## src/rtl/mem_stage_lsu_if.sv

```systemverilog
// Bus bundle between the EX/MEM register, the MEM-stage LSU, the data memory and pipe_mem_wb.
// slave = the LSU side, master = the environment driving it.
interface mem_stage_lsu_if;
   logic        in_valid;
   logic        in_mem_rd;
   logic        in_mem_wr;
   logic [1:0]  in_size;
   logic        in_sign_ext;
   logic [31:0] in_alu_result;
   logic [31:0] in_wdata;
   logic [4:0]  in_rd_waddr;
   logic        in_rd_sel;
   logic        in_rd_wena;
   logic        in_dmem_ack;
   logic [31:0] in_dmem_rdata;

   logic        out_dmem_req;
   logic        out_dmem_we;
   logic [31:0] out_dmem_addr;
   logic [3:0]  out_dmem_be;
   logic [31:0] out_dmem_wdata;
   logic        out_stall;
   logic [4:0]  out_rd_waddr;
   logic        out_rd_sel;
   logic        out_rd_wena;
   logic [31:0] out_alu_result;
   logic [31:0] out_dmem_data;
   logic        out_misalign;
   logic        out_bus_err;
   logic [1:0]  dbg_state;

   modport slave (
      input  in_valid, in_mem_rd, in_mem_wr, in_size, in_sign_ext, in_alu_result,
             in_wdata, in_rd_waddr, in_rd_sel, in_rd_wena, in_dmem_ack, in_dmem_rdata,
      output out_dmem_req, out_dmem_we, out_dmem_addr, out_dmem_be, out_dmem_wdata,
             out_stall, out_rd_waddr, out_rd_sel, out_rd_wena, out_alu_result,
             out_dmem_data, out_misalign, out_bus_err, dbg_state
   );

   modport master (
      output in_valid, in_mem_rd, in_mem_wr, in_size, in_sign_ext, in_alu_result,
             in_wdata, in_rd_waddr, in_rd_sel, in_rd_wena, in_dmem_ack, in_dmem_rdata,
      input  out_dmem_req, out_dmem_we, out_dmem_addr, out_dmem_be, out_dmem_wdata,
             out_stall, out_rd_waddr, out_rd_sel, out_rd_wena, out_alu_result,
             out_dmem_data, out_misalign, out_bus_err, dbg_state
   );
endinterface

```

## src/rtl/mem_stage_lsu.sv

```systemverilog
// MEM-stage load/store unit: IDLE/WAIT/RESP FSM driving a req/ack data bus with byte lanes.
// Optional abort-on-timeout is enabled with `define LSU_TIMEOUT_EN.
module mem_stage_lsu #(
   parameter int unsigned TIMEOUT_CYCLES = 255
) (
   input logic            in_clk,
   input logic            in_rst,
   mem_stage_lsu_if.slave bus
);
   // Bus handshake: req stays high from WAIT entry until the edge that samples ack=1;
   // addr/we/be/wdata are stable throughout, and ack while req=0 is ignored.
   typedef enum logic [1:0] {S_IDLE = 2'd0, S_WAIT = 2'd1, S_RESP = 2'd2} state_t;

   state_t      state_q, state_d;
   logic        req_q, we_q;
   logic [31:0] addr_q, wdata_q, alu_q, cap_q;
   logic [3:0]  be_q;
   logic [4:0]  waddr_q;
   logic        sel_q, wena_q, load_q, sign_q;
   logic [1:0]  size_q, off_q;
   logic        bus_err;

   logic        mem_op, misalign, accept, timeout_hit;
   logic [3:0]  be_d;
   logic [31:0] wdata_d, load_ext;
   logic [7:0]  rbyte;
   logic [15:0] rhalf;

   assign mem_op   = bus.in_valid & (bus.in_mem_rd | bus.in_mem_wr);
   assign misalign = mem_op & (((bus.in_size == 2'b01) & bus.in_alu_result[0]) |
                               (bus.in_size[1] & (bus.in_alu_result[1:0] != 2'b00)));
   assign accept   = mem_op & ~misalign;

   always_comb begin
      be_d    = 4'b1111;
      wdata_d = bus.in_wdata;
      case (bus.in_size)
         2'b00: begin
            be_d    = 4'b0001 << bus.in_alu_result[1:0];
            wdata_d = {4{bus.in_wdata[7:0]}};
         end
         2'b01: begin
            be_d    = bus.in_alu_result[1] ? 4'b1100 : 4'b0011;
            wdata_d = {2{bus.in_wdata[15:0]}};
         end
         default: ;
      endcase
   end

   // Lane extraction uses the offset latched at issue, not the live EX/MEM address.
   always_comb begin
      rbyte    = bus.in_dmem_rdata[{off_q, 3'b000} +: 8];
      rhalf    = bus.in_dmem_rdata[{off_q[1], 4'b0000} +: 16];
      load_ext = bus.in_dmem_rdata;
      case (size_q)
         2'b00:   load_ext = sign_q ? {{24{rbyte[7]}}, rbyte} : {24'd0, rbyte};
         2'b01:   load_ext = sign_q ? {{16{rhalf[15]}}, rhalf} : {16'd0, rhalf};
         default: ;
      endcase
   end

`ifdef LSU_TIMEOUT_EN
   logic [7:0] cnt_q;
   assign timeout_hit = (({1'b0, cnt_q} + 9'd1) == 9'(TIMEOUT_CYCLES));
`else
   assign timeout_hit = 1'b0;
   assign bus_err     = 1'b0;
`endif

   always_ff @(posedge in_clk) begin
      if (in_rst) state_q <= S_IDLE;
      else        state_q <= state_d;
   end

   always_comb begin
      state_d            = state_q;
      bus.out_rd_waddr   = waddr_q;
      bus.out_rd_sel     = sel_q;
      bus.out_alu_result = alu_q;
      bus.out_rd_wena    = 1'b0;
      bus.out_dmem_data  = 32'd0;
      bus.out_stall      = 1'b0;
      bus.out_misalign   = 1'b0;
      case (state_q)
         S_IDLE: begin
            bus.out_rd_waddr   = bus.in_rd_waddr;
            bus.out_rd_sel     = bus.in_rd_sel;
            bus.out_alu_result = bus.in_alu_result;
            bus.out_rd_wena    = bus.in_rd_wena & bus.in_valid & ~mem_op;
            bus.out_misalign   = misalign;
            bus.out_stall      = accept;
            if (accept) state_d = S_WAIT;
         end
         S_WAIT: begin
            bus.out_stall = 1'b1;
            if (bus.in_dmem_ack || timeout_hit) state_d = S_RESP;
         end
         S_RESP: begin
            bus.out_dmem_data = cap_q;
            bus.out_rd_wena   = wena_q & ~bus_err;
            state_d           = S_IDLE;
         end
         default: state_d = S_IDLE;
      endcase
   end

   always_ff @(posedge in_clk) begin
      if (in_rst) begin
         req_q   <= 1'b0;
         we_q    <= 1'b0;
         addr_q  <= 32'd0;
         be_q    <= 4'd0;
         wdata_q <= 32'd0;
         alu_q   <= 32'd0;
         waddr_q <= 5'd0;
         sel_q   <= 1'b0;
         wena_q  <= 1'b0;
         load_q  <= 1'b0;
         sign_q  <= 1'b0;
         size_q  <= 2'd0;
         off_q   <= 2'd0;
         cap_q   <= 32'd0;
`ifdef LSU_TIMEOUT_EN
         cnt_q   <= 8'd0;
         bus_err <= 1'b0;
`endif
      end else begin
         case (state_q)
            S_IDLE: if (accept) begin
               req_q   <= 1'b1;
               we_q    <= bus.in_mem_wr;
               addr_q  <= {bus.in_alu_result[31:2], 2'b00};
               be_q    <= be_d;
               wdata_q <= wdata_d;
               alu_q   <= bus.in_alu_result;
               waddr_q <= bus.in_rd_waddr;
               sel_q   <= bus.in_rd_sel;
               wena_q  <= bus.in_rd_wena;
               load_q  <= bus.in_mem_rd;
               sign_q  <= bus.in_sign_ext;
               size_q  <= bus.in_size;
               off_q   <= bus.in_alu_result[1:0];
`ifdef LSU_TIMEOUT_EN
               cnt_q   <= 8'd0;
`endif
            end
            S_WAIT: begin
               if (bus.in_dmem_ack) begin
                  req_q <= 1'b0;
                  cap_q <= load_q ? load_ext : 32'd0;
               end
`ifdef LSU_TIMEOUT_EN
               else if (timeout_hit) begin
                  req_q   <= 1'b0;
                  cap_q   <= 32'd0;
                  bus_err <= 1'b1;
               end else begin
                  cnt_q <= cnt_q + 8'd1;
               end
`endif
            end
            S_RESP: begin
`ifdef LSU_TIMEOUT_EN
               bus_err <= 1'b0;
`endif
            end
            default: ;
         endcase
      end
   end

   assign bus.out_dmem_req   = req_q;
   assign bus.out_dmem_we    = we_q;
   assign bus.out_dmem_addr  = addr_q;
   assign bus.out_dmem_be    = be_q;
   assign bus.out_dmem_wdata = wdata_q;
   assign bus.out_bus_err    = bus_err;
   assign bus.dbg_state      = state_q;
endmodule

```

## src/flat_wrapper.sv

```systemverilog
// flat-port wrapper written by rule: the top's interface ports become plain ports
module mem_stage_lsu_flat 
#(
   parameter int unsigned TIMEOUT_CYCLES = 255
)
  (in_clk, in_rst, bus_in_valid, bus_in_mem_rd, bus_in_mem_wr, bus_in_size, bus_in_sign_ext, bus_in_alu_result, bus_in_wdata, bus_in_rd_waddr, bus_in_rd_sel, bus_in_rd_wena, bus_in_dmem_ack, bus_in_dmem_rdata, bus_out_dmem_req, bus_out_dmem_we, bus_out_dmem_addr, bus_out_dmem_be, bus_out_dmem_wdata, bus_out_stall, bus_out_rd_waddr, bus_out_rd_sel, bus_out_rd_wena, bus_out_alu_result, bus_out_dmem_data, bus_out_misalign, bus_out_bus_err, bus_dbg_state);
  mem_stage_lsu_if bus_i ();
  input logic in_clk;
  input logic in_rst;
  input wire logic [$bits(bus_i.in_valid)-1:0] bus_in_valid;
  input wire logic [$bits(bus_i.in_mem_rd)-1:0] bus_in_mem_rd;
  input wire logic [$bits(bus_i.in_mem_wr)-1:0] bus_in_mem_wr;
  input wire logic [$bits(bus_i.in_size)-1:0] bus_in_size;
  input wire logic [$bits(bus_i.in_sign_ext)-1:0] bus_in_sign_ext;
  input wire logic [$bits(bus_i.in_alu_result)-1:0] bus_in_alu_result;
  input wire logic [$bits(bus_i.in_wdata)-1:0] bus_in_wdata;
  input wire logic [$bits(bus_i.in_rd_waddr)-1:0] bus_in_rd_waddr;
  input wire logic [$bits(bus_i.in_rd_sel)-1:0] bus_in_rd_sel;
  input wire logic [$bits(bus_i.in_rd_wena)-1:0] bus_in_rd_wena;
  input wire logic [$bits(bus_i.in_dmem_ack)-1:0] bus_in_dmem_ack;
  input wire logic [$bits(bus_i.in_dmem_rdata)-1:0] bus_in_dmem_rdata;
  output wire logic [$bits(bus_i.out_dmem_req)-1:0] bus_out_dmem_req;
  output wire logic [$bits(bus_i.out_dmem_we)-1:0] bus_out_dmem_we;
  output wire logic [$bits(bus_i.out_dmem_addr)-1:0] bus_out_dmem_addr;
  output wire logic [$bits(bus_i.out_dmem_be)-1:0] bus_out_dmem_be;
  output wire logic [$bits(bus_i.out_dmem_wdata)-1:0] bus_out_dmem_wdata;
  output wire logic [$bits(bus_i.out_stall)-1:0] bus_out_stall;
  output wire logic [$bits(bus_i.out_rd_waddr)-1:0] bus_out_rd_waddr;
  output wire logic [$bits(bus_i.out_rd_sel)-1:0] bus_out_rd_sel;
  output wire logic [$bits(bus_i.out_rd_wena)-1:0] bus_out_rd_wena;
  output wire logic [$bits(bus_i.out_alu_result)-1:0] bus_out_alu_result;
  output wire logic [$bits(bus_i.out_dmem_data)-1:0] bus_out_dmem_data;
  output wire logic [$bits(bus_i.out_misalign)-1:0] bus_out_misalign;
  output wire logic [$bits(bus_i.out_bus_err)-1:0] bus_out_bus_err;
  output wire logic [$bits(bus_i.dbg_state)-1:0] bus_dbg_state;
  assign bus_i.in_valid = bus_in_valid;
  assign bus_i.in_mem_rd = bus_in_mem_rd;
  assign bus_i.in_mem_wr = bus_in_mem_wr;
  assign bus_i.in_size = bus_in_size;
  assign bus_i.in_sign_ext = bus_in_sign_ext;
  assign bus_i.in_alu_result = bus_in_alu_result;
  assign bus_i.in_wdata = bus_in_wdata;
  assign bus_i.in_rd_waddr = bus_in_rd_waddr;
  assign bus_i.in_rd_sel = bus_in_rd_sel;
  assign bus_i.in_rd_wena = bus_in_rd_wena;
  assign bus_i.in_dmem_ack = bus_in_dmem_ack;
  assign bus_i.in_dmem_rdata = bus_in_dmem_rdata;
  assign bus_out_dmem_req = bus_i.out_dmem_req;
  assign bus_out_dmem_we = bus_i.out_dmem_we;
  assign bus_out_dmem_addr = bus_i.out_dmem_addr;
  assign bus_out_dmem_be = bus_i.out_dmem_be;
  assign bus_out_dmem_wdata = bus_i.out_dmem_wdata;
  assign bus_out_stall = bus_i.out_stall;
  assign bus_out_rd_waddr = bus_i.out_rd_waddr;
  assign bus_out_rd_sel = bus_i.out_rd_sel;
  assign bus_out_rd_wena = bus_i.out_rd_wena;
  assign bus_out_alu_result = bus_i.out_alu_result;
  assign bus_out_dmem_data = bus_i.out_dmem_data;
  assign bus_out_misalign = bus_i.out_misalign;
  assign bus_out_bus_err = bus_i.out_bus_err;
  assign bus_dbg_state = bus_i.dbg_state;
  mem_stage_lsu #(.TIMEOUT_CYCLES(TIMEOUT_CYCLES)) u_core (.in_clk(in_clk), .in_rst(in_rst), .bus(bus_i));
endmodule
```

## config.mk

```make
export PLATFORM = ihp-sg13g2
export DESIGN_NAME = mem_stage_lsu_flat
export DESIGN_NICKNAME = d
export VERILOG_FILES = /design/src/rtl/mem_stage_lsu_if.sv /design/src/rtl/mem_stage_lsu.sv /design/src/flat_wrapper.sv
export SDC_FILE = /design/constraint.sdc
export NUM_CORES = 1
export LEC_CHECK = 0
export CAP_MARGIN = 40
export CORE_MARGIN = 20
export CORE_UTILIZATION = 45
export CTS_CLUSTER_SIZE = 6
export DETAILED_ROUTE_END_ITERATION = 10
export DONT_BUFFER_PORTS = 1
export GPL_ROUTABILITY_DRIVEN = 0
export HOLD_SLACK_MARGIN = 0.05
export PLACE_DENSITY = 0.67
export SYNTH_ARGS = -nofsm -noshare
export SYNTH_HDL_FRONTEND = slang
export SYNTH_SLANG_ARGS = --single-unit
export TNS_END_PERCENT = 5
```

## constraint.sdc

```tcl
create_clock -name in_clk -period 0.9 [get_ports in_clk]
set_input_delay 0 -clock in_clk [delete_from_list [all_inputs] [get_ports in_clk]]
set_output_delay 0 -clock in_clk [all_outputs]
set_load 0.01 [all_outputs]
```

## ihp-sg13g2_excerpts/config.mk

```make
# Excerpt of ihp-sg13g2/config.mk
# A value set with ?= is a default, which the design's own settings replace.
export DONT_USE_CELLS += \
sg13g2_lgcp_1 \
sg13g2_sighold \
sg13g2_slgcp_1 \
sg13g2_dfrbp_2
export IO_PLACER_V ?= Metal2
export IO_PLACER_H ?= Metal3
export CORE_MARGIN ?= 17.5
export PLACE_DENSITY ?= 0.65
export MIN_ROUTING_LAYER    ?= Metal2
export MAX_ROUTING_LAYER    ?= Metal5
```

## ihp-sg13g2_excerpts/tech.lef

```lef
# Excerpt of ihp-sg13g2/lef/sg13g2_tech.lef
LAYER Metal1
  TYPE ROUTING ;
  DIRECTION HORIZONTAL ;
  PITCH 0.42 ;
  WIDTH 0.16 ;
END Metal1
LAYER Metal2
  TYPE ROUTING ;
  DIRECTION VERTICAL ;
  PITCH 0.48 ;
  WIDTH 0.20 ;
END Metal2
LAYER Metal3
  TYPE ROUTING ;
  DIRECTION HORIZONTAL ;
  PITCH 0.42 ;
  WIDTH 0.20 ;
END Metal3
LAYER Metal4
  TYPE ROUTING ;
  DIRECTION VERTICAL ;
  PITCH 0.48 ;
  WIDTH 0.20 ;
END Metal4
LAYER Metal5
  TYPE ROUTING ;
  DIRECTION HORIZONTAL ;
  PITCH 0.42 ;
  WIDTH 0.20 ;
END Metal5
# Excerpt of ihp-sg13g2/lef/sg13g2_stdcell.lef
SITE CoreSite
  CLASS CORE ;
  SIZE 0.48 BY 3.78 ;
END CoreSite
```

## ihp-sg13g2_excerpts/setRC.tcl

```tcl
# Excerpt of ihp-sg13g2/setRC.tcl
# kohm/um and pF/um, for estimates until the routed wires are extracted.
set_layer_rc -layer Metal2 -resistance 2.53519E-03 -capacitance 1.69121E-04
set_layer_rc -layer Metal3 -resistance 1.54329E-03 -capacitance 1.82832E-04
set_layer_rc -layer Metal4 -resistance 6.31424E-04 -capacitance 1.66454E-04
set_layer_rc -layer Metal5 -resistance 6.84051E-04 -capacitance 8.57431E-05
set_wire_rc -signal -resistance 2.07259E-03 -capacitance 1.73072E-04
set_wire_rc -clock -resistance 2.48603E-03 -capacitance 1.44812E-04
```

## ihp-sg13g2_excerpts/cells.lib

```liberty
/* Excerpt of the cell library that the flow read, with its values unchanged. It holds, for a
   selection of cell families, the type with the most total area after synthesis of the first run.
   It also covers part of the worst setup path after synthesis of the first run. Some of that path's
   arcs have their delay table, with only the index points near the path's slews and loads. Where
   several tables fit an arc's edges, the slowest sets its delay; tables that set no delay on this
   path are left out. The other tables are samples, cut to their first index points. Other cells,
   attributes and tables are omitted. */
/* ihp-sg13g2/lib/sg13g2_stdcell_typ_1p20V_25C.lib */
library (sg13g2_stdcell_typ_1p20V_25C) {
  delay_model : table_lookup;
  capacitive_load_unit (1,pf);
  leakage_power_unit : "1pW";
  time_unit : "1ns";
  voltage_unit : "1V";
  nom_temperature : 25;
  nom_voltage : 1.2;
  operating_conditions (sg13g2_stdcell_typ_1p20V_25C) {
    process : 1;
    temperature : 25;
    voltage : 1.2;
  }
  lu_table_template (TIMING_DELAY_7x7ds1) {
    variable_1 : input_net_transition;
    variable_2 : total_output_net_capacitance;
  }
  power_lut_template (passive_POWER_7x1ds1) {
    variable_1 : input_transition_time;
  }
  cell (sg13g2_a21oi_1) {
    area : 9.072;
    cell_leakage_power : 114.477;
    pin (Y) {
      direction : "output";
      function : "!((A1*A2)+B1)";
    }
    pin (A1) {
      direction : "input";
      capacitance : 0.00301392;
      rise_capacitance : 0.00298592;
      fall_capacitance : 0.00304192;
    }
    pin (A2) {
      direction : "input";
      capacitance : 0.00304949;
      rise_capacitance : 0.00309582;
      fall_capacitance : 0.00300316;
    }
    pin (B1) {
      direction : "input";
      capacitance : 0.00287829;
      rise_capacitance : 0.0029488;
      fall_capacitance : 0.00280779;
    }
  }
  cell (sg13g2_a221oi_1) {
    area : 14.5152;
    pin (Y) {
      direction : "output";
      function : "!((A1*A2)+(B1*B2)+C1)";
      timing () {
        related_pin : "A1";
        timing_sense : negative_unate;
        timing_type : combinational;
        when : "(A2 * B1 * !B2 * !C1)";
        cell_rise (TIMING_DELAY_7x7ds1) {
          index_1 ("0.0186, 0.0966");
          index_2 ("0.001, 0.0234");
          values ( \
            "0.10679, 0.30735", \
            "0.135137, 0.3378" \
          );
        }
      }
    }
    pin (A1) {
      direction : "input";
      capacitance : 0.00296655;
      rise_capacitance : 0.00294125;
      fall_capacitance : 0.00299185;
    }
    pin (A2) {
      direction : "input";
      capacitance : 0.00300247;
      rise_capacitance : 0.00305076;
      fall_capacitance : 0.00295419;
    }
    pin (B1) {
      direction : "input";
      capacitance : 0.00292453;
      rise_capacitance : 0.00291621;
      fall_capacitance : 0.00293285;
    }
    pin (B2) {
      direction : "input";
      capacitance : 0.00302059;
      rise_capacitance : 0.00308525;
      fall_capacitance : 0.00295594;
    }
    pin (C1) {
      direction : "input";
      capacitance : 0.0028559;
      rise_capacitance : 0.00293337;
      fall_capacitance : 0.00277843;
    }
  }
  cell (sg13g2_buf_8) {
    area : 23.5872;
    pin (X) {
      direction : "output";
      function : "A";
      timing () {
        related_pin : "A";
        timing_sense : positive_unate;
        timing_type : combinational;
        cell_fall (TIMING_DELAY_7x7ds1) {
          index_1 ("0.0186, 0.0966");
          index_2 ("0.001, 0.1872, 0.312");
          values ( \
            "0.0630408, 0.128584, 0.164302", \
            "0.100198, 0.166951, 0.202729" \
          );
        }
      }
    }
    pin (A) {
      direction : "input";
      capacitance : 0.00856578;
      rise_capacitance : 0.00870885;
      fall_capacitance : 0.00842272;
    }
  }
  cell (sg13g2_dfrbpq_1) {
    area : 48.9888;
    cell_leakage_power : 510.516;
    pin (Q) {
      direction : "output";
      function : "IQ";
      timing () {
        related_pin : "CLK";
        timing_sense : non_unate;
        timing_type : rising_edge;
        cell_fall (TIMING_DELAY_7x7ds1) {
          index_1 ("0.0186, 0.0966");
          index_2 ("0.001, 0.0234");
          values ( \
            "0.154285, 0.209118", \
            "0.191894, 0.246853" \
          );
        }
      }
    }
    pin (CLK) {
      direction : "input";
      capacitance : 0.00276968;
      rise_capacitance : 0.00296935;
      fall_capacitance : 0.00253673;
      internal_power () {
        rise_power (passive_POWER_7x1ds1) {
          index_1 ("0.0186, 0.0966");
          values ( \
            "0.0110468, 0.0106605" \
          );
        }
      }
    }
    pin (D) {
      direction : "input";
      capacitance : 0.00141962;
      rise_capacitance : 0.00140953;
      fall_capacitance : 0.00142972;
    }
    pin (RESET_B) {
      direction : "input";
      capacitance : 0.00508666;
      rise_capacitance : 0.00509659;
      fall_capacitance : 0.00507838;
    }
    ff (IQ,IQN) {
      clear : "RESET_B'";
      clocked_on : "CLK";
      next_state : "D";
    }
  }
  cell (sg13g2_mux2_1) {
    area : 18.144;
    cell_leakage_power : 246.339;
    pin (X) {
      direction : "output";
      function : "(!S*A0)+(S*A1)";
    }
    pin (A0) {
      direction : "input";
      capacitance : 0.00278055;
      rise_capacitance : 0.00282301;
      fall_capacitance : 0.00273808;
    }
    pin (A1) {
      direction : "input";
      capacitance : 0.00288461;
      rise_capacitance : 0.0029269;
      fall_capacitance : 0.00284232;
    }
    pin (S) {
      direction : "input";
      capacitance : 0.00505031;
      rise_capacitance : 0.00509659;
      fall_capacitance : 0.00500403;
    }
  }
  cell (sg13g2_nand3b_1) {
    area : 12.7008;
    pin (Y) {
      direction : "output";
      function : "!(!A_N*B*C)";
      timing () {
        related_pin : "A_N";
        timing_sense : positive_unate;
        timing_type : combinational;
        cell_fall (TIMING_DELAY_7x7ds1) {
          index_1 ("0.0186, 0.0966");
          index_2 ("0.001, 0.0234");
          values ( \
            "0.0761481, 0.214057", \
            "0.107709, 0.245637" \
          );
        }
      }
    }
    pin (A_N) {
      direction : "input";
      capacitance : 0.00222256;
      rise_capacitance : 0.00225252;
      fall_capacitance : 0.00219259;
    }
    pin (B) {
      direction : "input";
      capacitance : 0.00297309;
      rise_capacitance : 0.00307879;
      fall_capacitance : 0.00286738;
    }
    pin (C) {
      direction : "input";
      capacitance : 0.00298984;
      rise_capacitance : 0.00311115;
      fall_capacitance : 0.00286853;
    }
  }
}
```

## Word-level counts from Yosys, hierarchy flattened

Cells that the tools add are included.

| word-level totals | value |
|---|---|
| latch bits | 0 |
| ROM bits | 0 |
| memory bits (writable) | 0 |
| bits of input ports | 112 |
| register bits | 147 |
| memories | 0 |
| output and inout port bits | 146 |

| cells by class | value |
|---|---|
| bitwise operators | 11 |
| add/subtract/negate cells | 0 |
| magnitude comparators | 0 |
| divide/modulo/power cells | 0 |
| $mul | 0 |
| shifts and indexed selects | 3 |
| equal/unequal tests | 6 |
| mux-type cells | 20 |
| reductions and logical operators | 9 |

Operator list:

| cell | count |
|---|---|
| 32-bit two-way mux | 5 |
| 32-bit case mux with 2 select lines | 2 |
| 32-bit by 6-bit variable part select with 16-bit output | 1 |
| 32-bit by 6-bit variable part select with 8-bit output | 1 |
| 4-bit case mux with 2 select lines | 1 |
| 1-bit AND | 7 |
| 2-bit by 1-bit equality test with 1-bit output, second input constant | 3 |
| 2-bit zero test | 3 |
| 1-bit case mux with 2 select lines | 3 |
| 2-bit AND reduction | 3 |
| 5-bit two-way mux | 1 |
| 1-bit two-way mux | 4 |
| 2-bit two-way mux | 2 |
| 4-bit two-way mux | 1 |
| 2-bit case mux with 2 select lines | 1 |
| 2-bit nonzero test | 2 |
| 1-bit by 2-bit left shift with 4-bit output, first input constant | 1 |
| 3-bit AND reduction | 1 |
| 2-bit equality test, second input constant | 1 |
| 2-bit by 1-bit inequality test with 1-bit output, second input constant | 1 |
| 2-bit inequality test, second input constant | 1 |
| 1-bit NOT | 2 |
| 1-bit OR | 2 |

## Depth between registers and ports, before layout

Gate-level depths: netlist of the first run.

| depth | value |
|---|---|
| word-level depth | 8 |
| depth in mapped cells | 7 |
| depth with buffers taken out | 4 |

## Least setup slack after synthesis of the first run

No wires, ideal clock.

| timing path | value |
|---|---|
| kind | flip-flop to flip-flop |
| from | register u_core.state_q[1], in the netlist u_core.bus.dbg_state[1] |
| to | register u_core.cap_q[11] |
| required time | 0.762 ns |
| data arrival time | 0.805 ns |
| cell stages (with the launch flop) | 7 |
| path buffers | 3 |
| slack | -0.043 ns |
| period minus slack after synthesis | 0.943 ns |
| path through | dfrbpq_1 -> buf_8 -> nand3b_1 -> or2_1 -> buf_4 -> buf_4 -> a221oi_1 |

| on the way | value |
|---|---|
| longest elaborated chain between the ends | 2 |

RTL lines:

| item | line | RTL |
|---|---|---|
| start, declared | mem_stage_lsu.sv:14 | `state_t state_q, state_d;` |
| start signal, assigned | mem_stage_lsu.sv:72 | `else state_q <= state_d;` |
| 2-bit by 1-bit equality test with 1-bit output | mem_stage_lsu.sv:128 | `case (state_q)` |
| 2-bit AND reduction (no source line) | n/a |  |
| end signal, assigned | mem_stage_lsu.sv:150 | `cap_q <= load_q ? load_ext : 32'd0;` |
| end, declared | mem_stage_lsu.sv:16 | `logic [31:0] addr_q, wdata_q, alu_q, cap_q;` |

No other way between the ends.
A chain may end at the register's enable or synchronous reset.

## Worst setup path after layout of the first run

| timing path | value |
|---|---|
| from | register u_core.state_q[1], in the netlist u_core.bus.dbg_state[1] |
| to | output bus_out_rd_waddr[2] |

| on the way | value |
|---|---|
| longest elaborated chain between the ends | 2 |

RTL lines:

| item | line | RTL |
|---|---|---|
| 2-bit zero test | mem_stage_lsu.sv:84 | `case (state_q)` |
| 5-bit two-way mux | mem_stage_lsu.sv:84 |  |
| end, declared | flat_wrapper.sv:28 | `output wire logic [$bits(bus_i.out_rd_waddr)-1:0] bus_out_rd_waddr;` |

No other way between the ends.

## Cells and area after synthesis of the first run, for the excerpt's cell types

Cells by type:

| cell type | count | area of all instances (sq um) |
|---|---|---|
| dfrbpq_1 | 115 | 5633.7 |
| mux2_1 | 75 | 1360.8 |
| a21oi_1 | 92 | 834.6 |
| a221oi_1 | 27 | 391.9 |
| buf_8 | 6 | 141.5 |
| nand3b_1 | 10 | 127.0 |
| types not in the excerpt (25) | 454 | 4239.0 |
| all cells | 779 | 12728.6 |

## Worst setup path after synthesis of the first run, arc by arc

No wires, ideal clock.

| start of the path | value |
|---|---|
| kind | flip-flop to flip-flop |
| launch clock arrival | 0.0000 ns |

Arc by arc:

| cell type | timing arc | edge in and out | input slew (ns) | output load (pF) | arc delay (ns) | output arrival (ns) |
|---|---|---|---|---|---|---|
| dfrbpq_1 | CLK to Q | rise to fall | 0.0000 | 0.0184 | 0.1879 | 0.1879 |
| buf_8 | A to X | fall to fall | 0.0644 | 0.0302 | 0.0953 | 0.2832 |
| nand3b_1 | A_N to Y | fall to fall | 0.0283 | 0.0058 | 0.1096 | 0.3928 |
| or2_1 | B to X | fall to fall | 0.0754 | 0.0036 | 0.1167 | 0.5095 |
| buf_4 | A to X | fall to fall | 0.0306 | 0.0280 | 0.0870 | 0.5965 |
| buf_4 | A to X | fall to fall | 0.0364 | 0.0299 | 0.0911 | 0.6876 |
| a221oi_1 | A1 to Y | fall to rise | 0.0379 | 0.0014 | 0.1175 | 0.8050 |

| at the end point | value |
|---|---|
| data arrival time | 0.8050 ns |
| required time | 0.7617 ns |
| slack | -0.0434 ns |

==> qor.txt, run 1 <==
CTS tree: built
WP data required: 0.90 ns
Num CTS Buffers: 49
DRT Wirelength: 34,900 um
Pwr Total: 16.5 mW
TritonRoute pass-1 iters: 4
drc violations: 0
Tmin final: 1.18 ns
H-tree Lvls: 5
PD cells: 954 nW/um2
# Taps: 0
floorplan row count: 43
Root Buffer: buf_8
period utilisation layout: 1.31
Post-Synthesis Cells: 779
clock-pin slew on the worst setup and hold paths: 0.02 ns
post-synthesis sequential area ratio: 0.443
Antenna Cells: 0
critical path class: reg2out
P_leak: 777 nW
top-level port count: 258
RSZ-0062 raised after global routing: yes
max_slew headroom: 0.867
failing checks: hold timing, fanout limit, setup timing
die area: 43,300 um2
post-route setup slack: -0.277 ns
Tightest Pin Transition: 0.333 ns
Synth Cell Area: 12,700 um2
Setup WS pre-CTS: -0.162 ns
Placed Instance Area: 13,900 um2
DR WL Metal3: 15,200 um
final setup TNS: -26.64 ns
clock tree buffer depth: 3
Crit path largest cell delay: 0.19 ns
status: complete, but fails checks
CP max-delay cell: dfrbpq_2
dpl hpwl: 25,200 um
Yosys Warn Count: 1
die width: 208 um
initial drt markers: 452
share of layout cells above drive strength 1: 0.190
# setup viols final: 186
initial antenna violation count: 0
Cell Chain, Critical Path: buf_8, nor2_2, buf_8, buf_16, mux2_2
P_sw: 3.07 mW
Tot GR Track Use: 0.102
initial core utilization: 0.466
Peak Freq: 850 MHz
max capacitance violation total: 0
first-pass GRT wire length: 49,200 um
area grow syn2layout: 36.1%
largest net degree at the start of global routing: 113
Yosys cell types: 31
P_int: 13.5 mW
hold slack: -0.302 ns
Final Slew Violations: 0
PortBufs: 0
Post-layout nets: 1,154
synthesized area per cell: 16.3 um2
wire length on Metal2: 18,000 um
Clock Latency Late Sink: 0.36 ns
Metal4 wire length: 1720 um
fin util: 0.635
Worst Path Max Fanout: 8
sequential share of power: 0.445
max-fanout violation count: 2
Vias: 6,712
Sink Count: 115
Startpoint Class: register
Die Y: 208 um
switching share of total power: 0.186
final hold vios: 115
VDD IR-drop max: 0.0157 V
vias in the first global route: 6,535
CORE AREA: 27,300 um2
power share of the combinational group: 0.109
Design Area, Final: 17,300 um2
number of nets still failing antenna checks after routing: 0
grt total ovfl: 0
Avg WL per Cell: 33.2 um
Worst setup EP type: output pin
worst hold-check path type: in2reg
Fillers: 1,311
power share of the clock group: 0.446
#FFs+latches synth: 115
Worst Skew: 0.00547 ns
vias per cell: 6.37
CP arrival: 1.18 ns
Critical Path Most Common Cell: buf_8
==> per-layer routing <==
| metal | vias up | share of wire | global-route usage |
|---|---|---|---|
| Metal5 | - | 0 | 0 |
| Metal4 | 0 | 0.049 | 0.00362 |
| Metal3 | 247 | 0.44 | 0.162 |
| Metal2 | 3166 | 0.52 | 0.254 |
| Metal1 | 3299 | - | - |
==> kinds of logic (layout without fill, tap and decap cells) <==
| logic type | after synthesis | after routing | synth area share |
|---|---|---|---|
| muxes | 77 | 77 | 0.113 |
| DFF | 115 | 115 | 0.443 |
| buffers and inverters | 127 | 285 | 0.0989 |
| and+or+nand+nor | 224 | 224 | 0.159 |
| AOI/OAI and AO/OA | 234 | 234 | 0.185 |
| other | 2 | 118 | 0.00114 |
==> power groups by stage <==
stage / Clock [mW] / Combinational, mW / Sequential [mW]
after floorplan: 0 / 1.09 / 7.33
after global placement: 0 / 1.34 / 7.42
after detailed placement: 0 / 1.34 / 7.42
after CTS: 7.45 / 1.64 / 7.37
after global routing: 7.77 / 1.92 / 7.38
final: 7.37 / 1.80 / 7.36
==> timing repair <==
action	4_1_cts	5_1_grt
endpoints found under the hold margin	115	115
gates resized for setup	86	31
pin swaps	13	11
setup buffers	5	4
hold buffers	57	18
setup endpoints to repair	181	187
==> per-stage QoR <==
| stage | std cells | hold WS, ns |
|---|---|---|
| finish | 1053 | -0.302 |
| floorplan | 895 | 0.0954 |
| global route | 1053 | -0.300 |
| detailed placement | 907 | 0.108 |
| global placement | 906 | 0.108 |
| CTS | 1031 | -0.276 |
==> final timing paths <==
| kind | from | end | slack, ns | depth (start not counted) |
|---|---|---|---|---|
| worst max register to register | u_core.bus.dbg_state[1]$_SDFFE_PP0P_ | u_core.alu_q[27]$_SDFFE_PP0P_ | -0.16 | 6 |
| worst min-delay path | in_rst | u_core.alu_q[6]$_SDFFE_PP0P_ | -0.30 | 1 |
| worst min register to register | u_core.cap_q[0]$_SDFFE_PP0P_ | u_core.cap_q[0]$_SDFFE_PP0P_ | 0.29 | 2 |
| worst max-delay path | u_core.bus.dbg_state[1]$_SDFFE_PP0P_ | bus_out_rd_waddr[2] | -0.28 | 5 |
==> worst max-delay path, delay by kind of cell (launching register included) <==
family | cells | cell delay (ns)
buffers and inverters | 3 | 0.30
DFF | 1 | 0.19
muxes | 1 | 0.19
and+or+nand+nor | 1 | 0.13
==> synthesized netlist by cell type, drive strengths merged <==
master / count / share of area
nand3: 60 / 0.043
or2: 2 / 0.0014
nand2: 39 / 0.023
a21oi: 92 / 0.066
tiehi: 1 / 0.00057
o21ai: 74 / 0.053
and2: 36 / 0.026
buf: 121 / 0.096
inv: 6 / 0.0027
nor2b: 19 / 0.014
nand3b: 10 / 0.010
nor3: 37 / 0.028
a21o: 9 / 0.0090
nor2: 10 / 0.0060
mux4: 2 / 0.0060
nor4: 5 / 0.0043
mux2: 75 / 0.11
a221oi: 27 / 0.031
a22oi: 32 / 0.027
or3: 3 / 0.0030
tielo: 1 / 0.00057
and3: 1 / 0.0010
dfrbpq: 115 / 0.44
nand2b: 2 / 0.0014
==> final cells by class <==
type                       instances  area (um2)  area share
inverter                           6        34.5     0.00199
multi-input combinational        535        5990       0.346
timing repair buffer             217        3230       0.187
sequential                       115        5640       0.325
tie                              118         856      0.0494
clock inverter                    13        70.8     0.00408
clock buffer                      49        1500      0.0868
==> sequential cells by signal, summed over array words and instances, names as in the netlist, 2 cells and up <==
name,cells
u_core.bus.out_dmem_be,4
u_core.size_q,2
u_core.bus.out_dmem_wdata,32
u_core.alu_q,31
u_core.cap_q,32
u_core.waddr_q,5
u_core.bus.dbg_state,2
==> cell usage in the layout (no fill, tap or decap), drive strengths merged, types with 27 or more instances in the layout <==
master	Yosys	layout
nor3	37	37
tiehi	1	115
o21ai	74	74
nand2	39	39
dlygate4sd3	0	73
and2	36	36
a221oi	27	27
nand3	60	60
a21oi	92	92
mux2	75	75
buf	121	191
dfrbpq	115	115
a22oi	32	32
No activity file was read; power rests on OpenSTA's default activity.
==> run 2, diff against run 1 <==
- BUFFER_PORTS_ARGS: unset -> -buffer_cell sg13g2_buf_2
- CORE_UTILIZATION: 45 -> 48
- DONT_BUFFER_PORTS: 1 -> unset
- PLACE_DENSITY: 0.67 -> 0.82
- SLEW_MARGIN: unset -> 10
==> run 2 against run 1 <==
  * The flow finishes with violations (fanout limit, setup timing)
  * Clock-buffer cell count stayed put
  * Maximum frequency is 7.2% lower
  * Critical path depth is 1 higher
  * Clock power is 2% higher
  * Routed wire length is 32% higher
  * Core utilization is 16 points higher
  * Global-route usage is 4.1 points higher
  * Largest cell class is now non-clock buffers
  * Via count is 34% higher
  * First-iteration DRC count is 110% higher
  * Flip-flop and latch count stayed put
  * Register-to-register slack worse by 0.19 ns
  * Sequential power is 0.8% lower
==> qor.txt, run 2 (same netlist as run 1, synthesis figures left out) <==
status: complete, but fails checks
failing checks: fanout limit, setup timing
post-route setup slack: -0.368 ns
Die Y: 203 um
H-tree Lvls: 5
Tot GR Track Use: 0.143
Final Slew Violations: 0
die area: 41,100 um2
dpl hpwl: 28,000 um
Peak Freq: 789 MHz
WP data required: 0.90 ns
Placed Instance Area: 16,600 um2
GR Metal3 Demand/Resource: 0.188
final hold vios: 0
Critical Path Most Common Cell: buf_8
CORE AREA: 25,800 um2
Num CTS Buffers: 49
Clock Latency Late Sink: 0.38 ns
vias in the first global route: 8,445
Worst setup EP type: output pin
# setup viols final: 187
largest net degree at the start of global routing: 17
crit-path leading delay family: buffers and inverters
clock-pin slew on the worst setup and hold paths: 0.02 ns
period utilisation layout: 1.41
Startpoint Class: register
PD cells: 851 nW/um2
# Taps: 0
clock tree buffer depth: 3
first-pass GRT wire length: 66,500 um
DRT Wirelength: 46,300 um
Tmin final: 1.27 ns
Metal2 Usage GRT: 0.394
critical path class: reg2out
VDD IR-drop max: 0.0507 V
Avg WL per Cell: 33.4 um
top-level port count: 258
max-fanout violation count: 1
CP arrival: 1.27 ns
number of nets still failing antenna checks after routing: 0
grt total ovfl: 0
CTS tree: built
Vias: 9,012
most common cell after layout, fill and taps aside: buf_2
DR WL Metal3: 17,600 um
TritonRoute pass-1 iters: 5
Cells after DPL: 1,204
Post-layout nets: 1,487
Antenna Cells: 0
Worst Skew: 0.0257 ns
register area: 5640 um2
Final Non-Filler Cells: 1,386
Tightest Pin Transition: 0.287 ns
initial drt markers: 959
Sink Count: 115
Setup WS pre-CTS: -0.125 ns
most frequent cells in the layout: 296 x buf_2, 115 x tiehi, 113 x dfrbpq_1
worst hold-check path type: in2reg
floorplan row count: 42
initial antenna violation count: 0
initial core utilization: 0.494
wire length on Metal2: 23,400 um
GRT busiest layer: Metal2
hold slack: 0.120 ns
Fillers: 887
die width: 203 um
drc violations: 0
max capacitance violation total: 0
Metal4 wire length: 5270 um
P_leak: 563 nW
Crit path largest cell delay: 0.21 ns
area grow syn2layout: 60.2%
area used by multi-input combinational logic: 5960 um2
Design Area, Final: 20,400 um2
PortBufs: 254
share of layout cells above drive strength 1: 0.314
Cell Chain, Critical Path: buf_8, nor2_2, buf_8, buf_1, mux2_1, buf_2
CP max-delay cell: dfrbpq_2
max_slew headroom: 0.885
Root Buffer: buf_8
vias per cell: 6.50
RSZ-0062 raised after global routing: yes
CP bufs+invs: 4
Metal4 Use GR: 0.0158
Worst Path Max Fanout: 7
run 2: changes by cell type in the layout (fill, tap and decap cells not counted), sizes merged:
| cell | change |
|---|---|
| dlygate4sd2 | -2 |
| dlygate4sd3 | +37 |
| buf | +298 |
run 2: cell type report:
class / instances / share of cell area
Sequential cell: 115 / 0.276
Clock inverter: 13 / 0.00347
Inverter: 6 / 0.00169
Timing Repair Buffer: 550 / 0.311
Clock buffer: 49 / 0.0737
Multi-Input combinational cell: 535 / 0.292
Tie cell: 118 / 0.0420
run 2: worst paths after layout:
check                                                                 from  slack (ns)  cells past startpoint                                    endpoint
worst max-delay path                  u_core.bus.dbg_state[0]$_SDFFE_PP0P_       -0.37                      6                      bus_out_alu_result[10]
worst min-delay path                                          bus_in_valid        0.12                      6        u_core.bus.dbg_state[0]$_SDFFE_PP0P_
worst max register to register        u_core.bus.dbg_state[1]$_SDFFE_PP0P_       -0.35                      6               u_core.cap_q[25]$_SDFFE_PP0P_
worst min register to register  u_core.bus.out_dmem_wdata[19]$_SDFFE_PP0P_        0.30                      2  u_core.bus.out_dmem_wdata[19]$_SDFFE_PP0P_
run 2: per-stage QoR:
stage                     power (mW)  setup TNS, ns   util
final                           17.4         -46.64  0.792
after detailed placement        9.33          -9.64  0.645
after global placement          9.28          -5.53  0.645
after global routing            17.8         -55.45  0.792
after floorplan                 8.42         -0.553      -
after CTS                       17.1         -42.15  0.782
run 2: worst min-delay path, delay by kind of cell:
kind	cells	cell delay (ns)
buffers and inverters	3	0.21
AOI/OAI and AO/OA	2	0.19
and+or+nand+nor	1	0.05
run 2: routing by layer:
metal,part of all wire,up-vias
Metal1,-,3975
Metal2,0.51,4326
Metal3,0.38,703
Metal4,0.11,8
Metal5,0.00026,-
run 2: power breakdown:
group / internal (mW) / switching [mW]
logic: 1.33 / 1.24
registers: 7.20 / 0.107
clock network: 5.31 / 2.18
run 2: timing repair:
action,CTS,global route
gates resized for setup,13,44
setup buffers,8,2
hold endpoints to repair,113,0
hold buffers,110,0
setup endpoints to repair,185,188
pin swaps,2,23
==> run 3, diff against run 2 <==
- ABC_AREA: unset -> 1
- CORE_MARGIN: 20 -> unset
- CORE_UTILIZATION: 48 -> 51
- PLACE_DENSITY: 0.82 -> 0.84
- clock period: 0.9 -> 1.2 ns (I/O delays scaled with it)
==> run 3 against run 2 <==
  * The flow still finishes with violations (fanout limit, setup timing)
  * Critical path depth rose by 7
  * Routed wire length fell by 11%
  * Non-clock buffer count fell by 61
  * Sequential share of layout area rose by 1.4 points
  * First-iteration DRC count fell by 16%
  * Core utilization rose by 4.3 points
  * Clock skew fell by 0.015 ns
  * Sequential power fell by 24%
  * Worst hold slack got worse by 0.014 ns
  * Flip-flop and latch count did not move
==> qor.txt, run 3 <==
Synth Cell Area: 12,100 um2
hold slack: 0.106 ns
grt total ovfl: 0
area leader, netlist: dfrbpq_1
largest net degree at the start of global routing: 17
sequential share of power: 0.429
Die Y: 189 um
PD cells: 666 nW/um2
main combinational cell family by area after synthesis: compound AO/OA/AOI/OAI gates
vias in the first global route: 7,944
dpl hpwl: 25,000 um
Root Buffer: buf_8
mux cell area share after synthesis: 0.00900
DR WL Metal3: 15,300 um
WP data required: 1.43 ns
Cells after DPL: 1,247
RSZ-0062 raised after global routing: yes
Cell Chain, Critical Path: dlygate4sd3_1, buf_2, inv_1, o21ai_1, nand2_1, nand2_2, nor2_2, buf_8, inv_8, buf_4, buf_4, o21ai_1, a21oi_1
Crit path largest cell delay: 0.36 ns
Yosys Warn Count: 1
CTS tree: built
fin util: 0.835
max-fanout violation count: 1
Antenna Cells: 0
area grow syn2layout: 60.4%
first-pass GRT wire length: 58,200 um
synth top area cells: dfrbpq_1 47%, o21ai_1 10%, nand2_1 10%
Tmin final: 1.23 ns
P_int: 10.3 mW
power share of the clock group: 0.433
max_slew headroom: 0.861
DRT Wirelength: 41,000 um
VDD IR-drop max: 0.0213 V
power share of the combinational group: 0.138
CORE AREA: 23,200 um2
Tot GR Track Use: 0.144
initial antenna violation count: 0
post-route setup slack: -0.0280 ns
Sink Count: 115
Design Area, Final: 19,400 um2
period utilisation layout: 1.02
final setup TNS: -0.0706 ns
wire length on Metal2: 20,700 um
share of layout cells above drive strength 1: 0.307
Most used DFF post-synth: dfrbpq_1
Vias: 8,438
Tightest Pin Transition: 0.350 ns
floorplan row count: 40
CP max-delay cell: dlygate4sd3_1
clock-pin slew on the worst setup and hold paths: 0.03 ns
status: complete, but fails checks
P_leak: 453 nW
max capacitance violation total: 0
Setup WS pre-CTS: 0.0744 ns
Pwr Total: 12.9 mW
TritonRoute pass-1 iters: 5
Peak Freq: 814 MHz
Yosys cell types: 27
Clock Latency Late Sink: 0.37 ns
Avg WL per Cell: 28.5 um
initial core utilization: 0.521
synthesized area per cell: 14.0 um2
Worst setup EP type: register
critical path class: in2reg
switching share of total power: 0.204
CP arrival: 1.46 ns
most common cell after layout, fill and taps aside: buf_2
# Taps: 0
H-tree Lvls: 5
# setup viols final: 3
PortBufs: 254
vias per cell: 5.87
most frequent cells in the layout: 279 x buf_2, 154 x nand2_1, 133 x o21ai_1
Num CTS Buffers: 49
Worst Path Max Fanout: 8
die width: 189 um
Metal4 wire length: 4980 um
Worst Skew: 0.0110 ns
Startpoint Class: input pin
#FFs+latches synth: 115
Simple-Gate Fraction of Synth Area: 0.195
Final Slew Violations: 0
worst hold-check path type: in2reg
die area: 35,700 um2
most common cell in the netlist: nand2_1
final hold vios: 0
Post-Synthesis Cells: 865
clock tree buffer depth: 3
top-level port count: 258
Synth top cells by count: 166 x nand2_1, 133 x o21ai_1, 115 x dfrbpq_1, 111 x a21oi_1, 86 x inv_1
Post-layout nets: 1,538
drc violations: 0
top cell type's share of synthesized area: 0.466
Final Non-Filler Cells: 1,437
number of nets still failing antenna checks after routing: 0
post-synthesis compound-gate area fraction: 0.214
highest metal used: Metal5
initial drt markers: 803
failing checks: fanout limit, setup timing
Placed Instance Area: 15,300 um2
xor/xnor share of the synthesized area: 0
P_sw: 2.63 mW
Fillers: 771
post-synthesis sequential area ratio: 0.466
run 3: cells by family after synthesis:
logic type             Yosys count
and+or+nand+nor                287
AOI/OAI and AO/OA              272
buffers and inverters          183
DFF                            115
muxes                            6
other                            2
run 3: repair_timing:
item	4_1_cts	5_1_grt
endpoints found under the setup margin	57	124
cloned	0	0
pin swaps	2	6
gates resized for setup	21	73
endpoints found under the hold margin	115	0
hold buffers	114	0
setup buffers	4	10
run 3: area by class of cell:
type,count,area [um2],area share
timing repair buffer,489,5710,0.294
sequential,115,5640,0.291
multi-input combinational,565,5110,0.264
clock buffer,49,1500,0.0776
tie,118,856,0.0442
inverter,88,508,0.0262
clock inverter,13,70.8,0.00365
run 3: power groups by stage:
stage	combinational [mW]	clock, mW	sequential [mW]
5_1_grt	1.91	5.82	5.56
3_5_place_dp	1.25	0	5.58
6_report	1.78	5.59	5.55
4_1_cts	1.53	5.59	5.54
3_3_place_gp	1.23	0	5.57
2_1_floorplan	0.689	0	5.57
run 3: worst paths after layout:
check                                                                 from                                          to  slack (ns)  cells after the start
worst min register to register  u_core.bus.out_dmem_wdata[23]$_SDFFE_PP0P_  u_core.bus.out_dmem_wdata[23]$_SDFFE_PP0P_        0.29                      2
worst max-delay path                                  bus_in_alu_result[1]               u_core.alu_q[18]$_SDFFE_PP0P_       -0.03                     13
worst min-delay path                                          bus_in_valid        u_core.bus.dbg_state[0]$_SDFFE_PP0P_        0.11                      5
worst max register to register        u_core.bus.dbg_state[0]$_SDFFE_PP0P_                   u_core.sel_q$_SDFFE_PP0P_       -0.02                     10
run 3: metal layers:
layer   up-vias  GRT usage
Metal1     3907          -
Metal4       10     0.0281
Metal3      579      0.190
Metal2     3942      0.386
Metal5        -          0
run 3: critical path, delay by kind of cell:
family,cells,cell delay (ns)
AND/OR/NAND/NOR,3,0.22
buffers and inverters,7,0.94
AO/OA/AOI/OAI,3,0.30
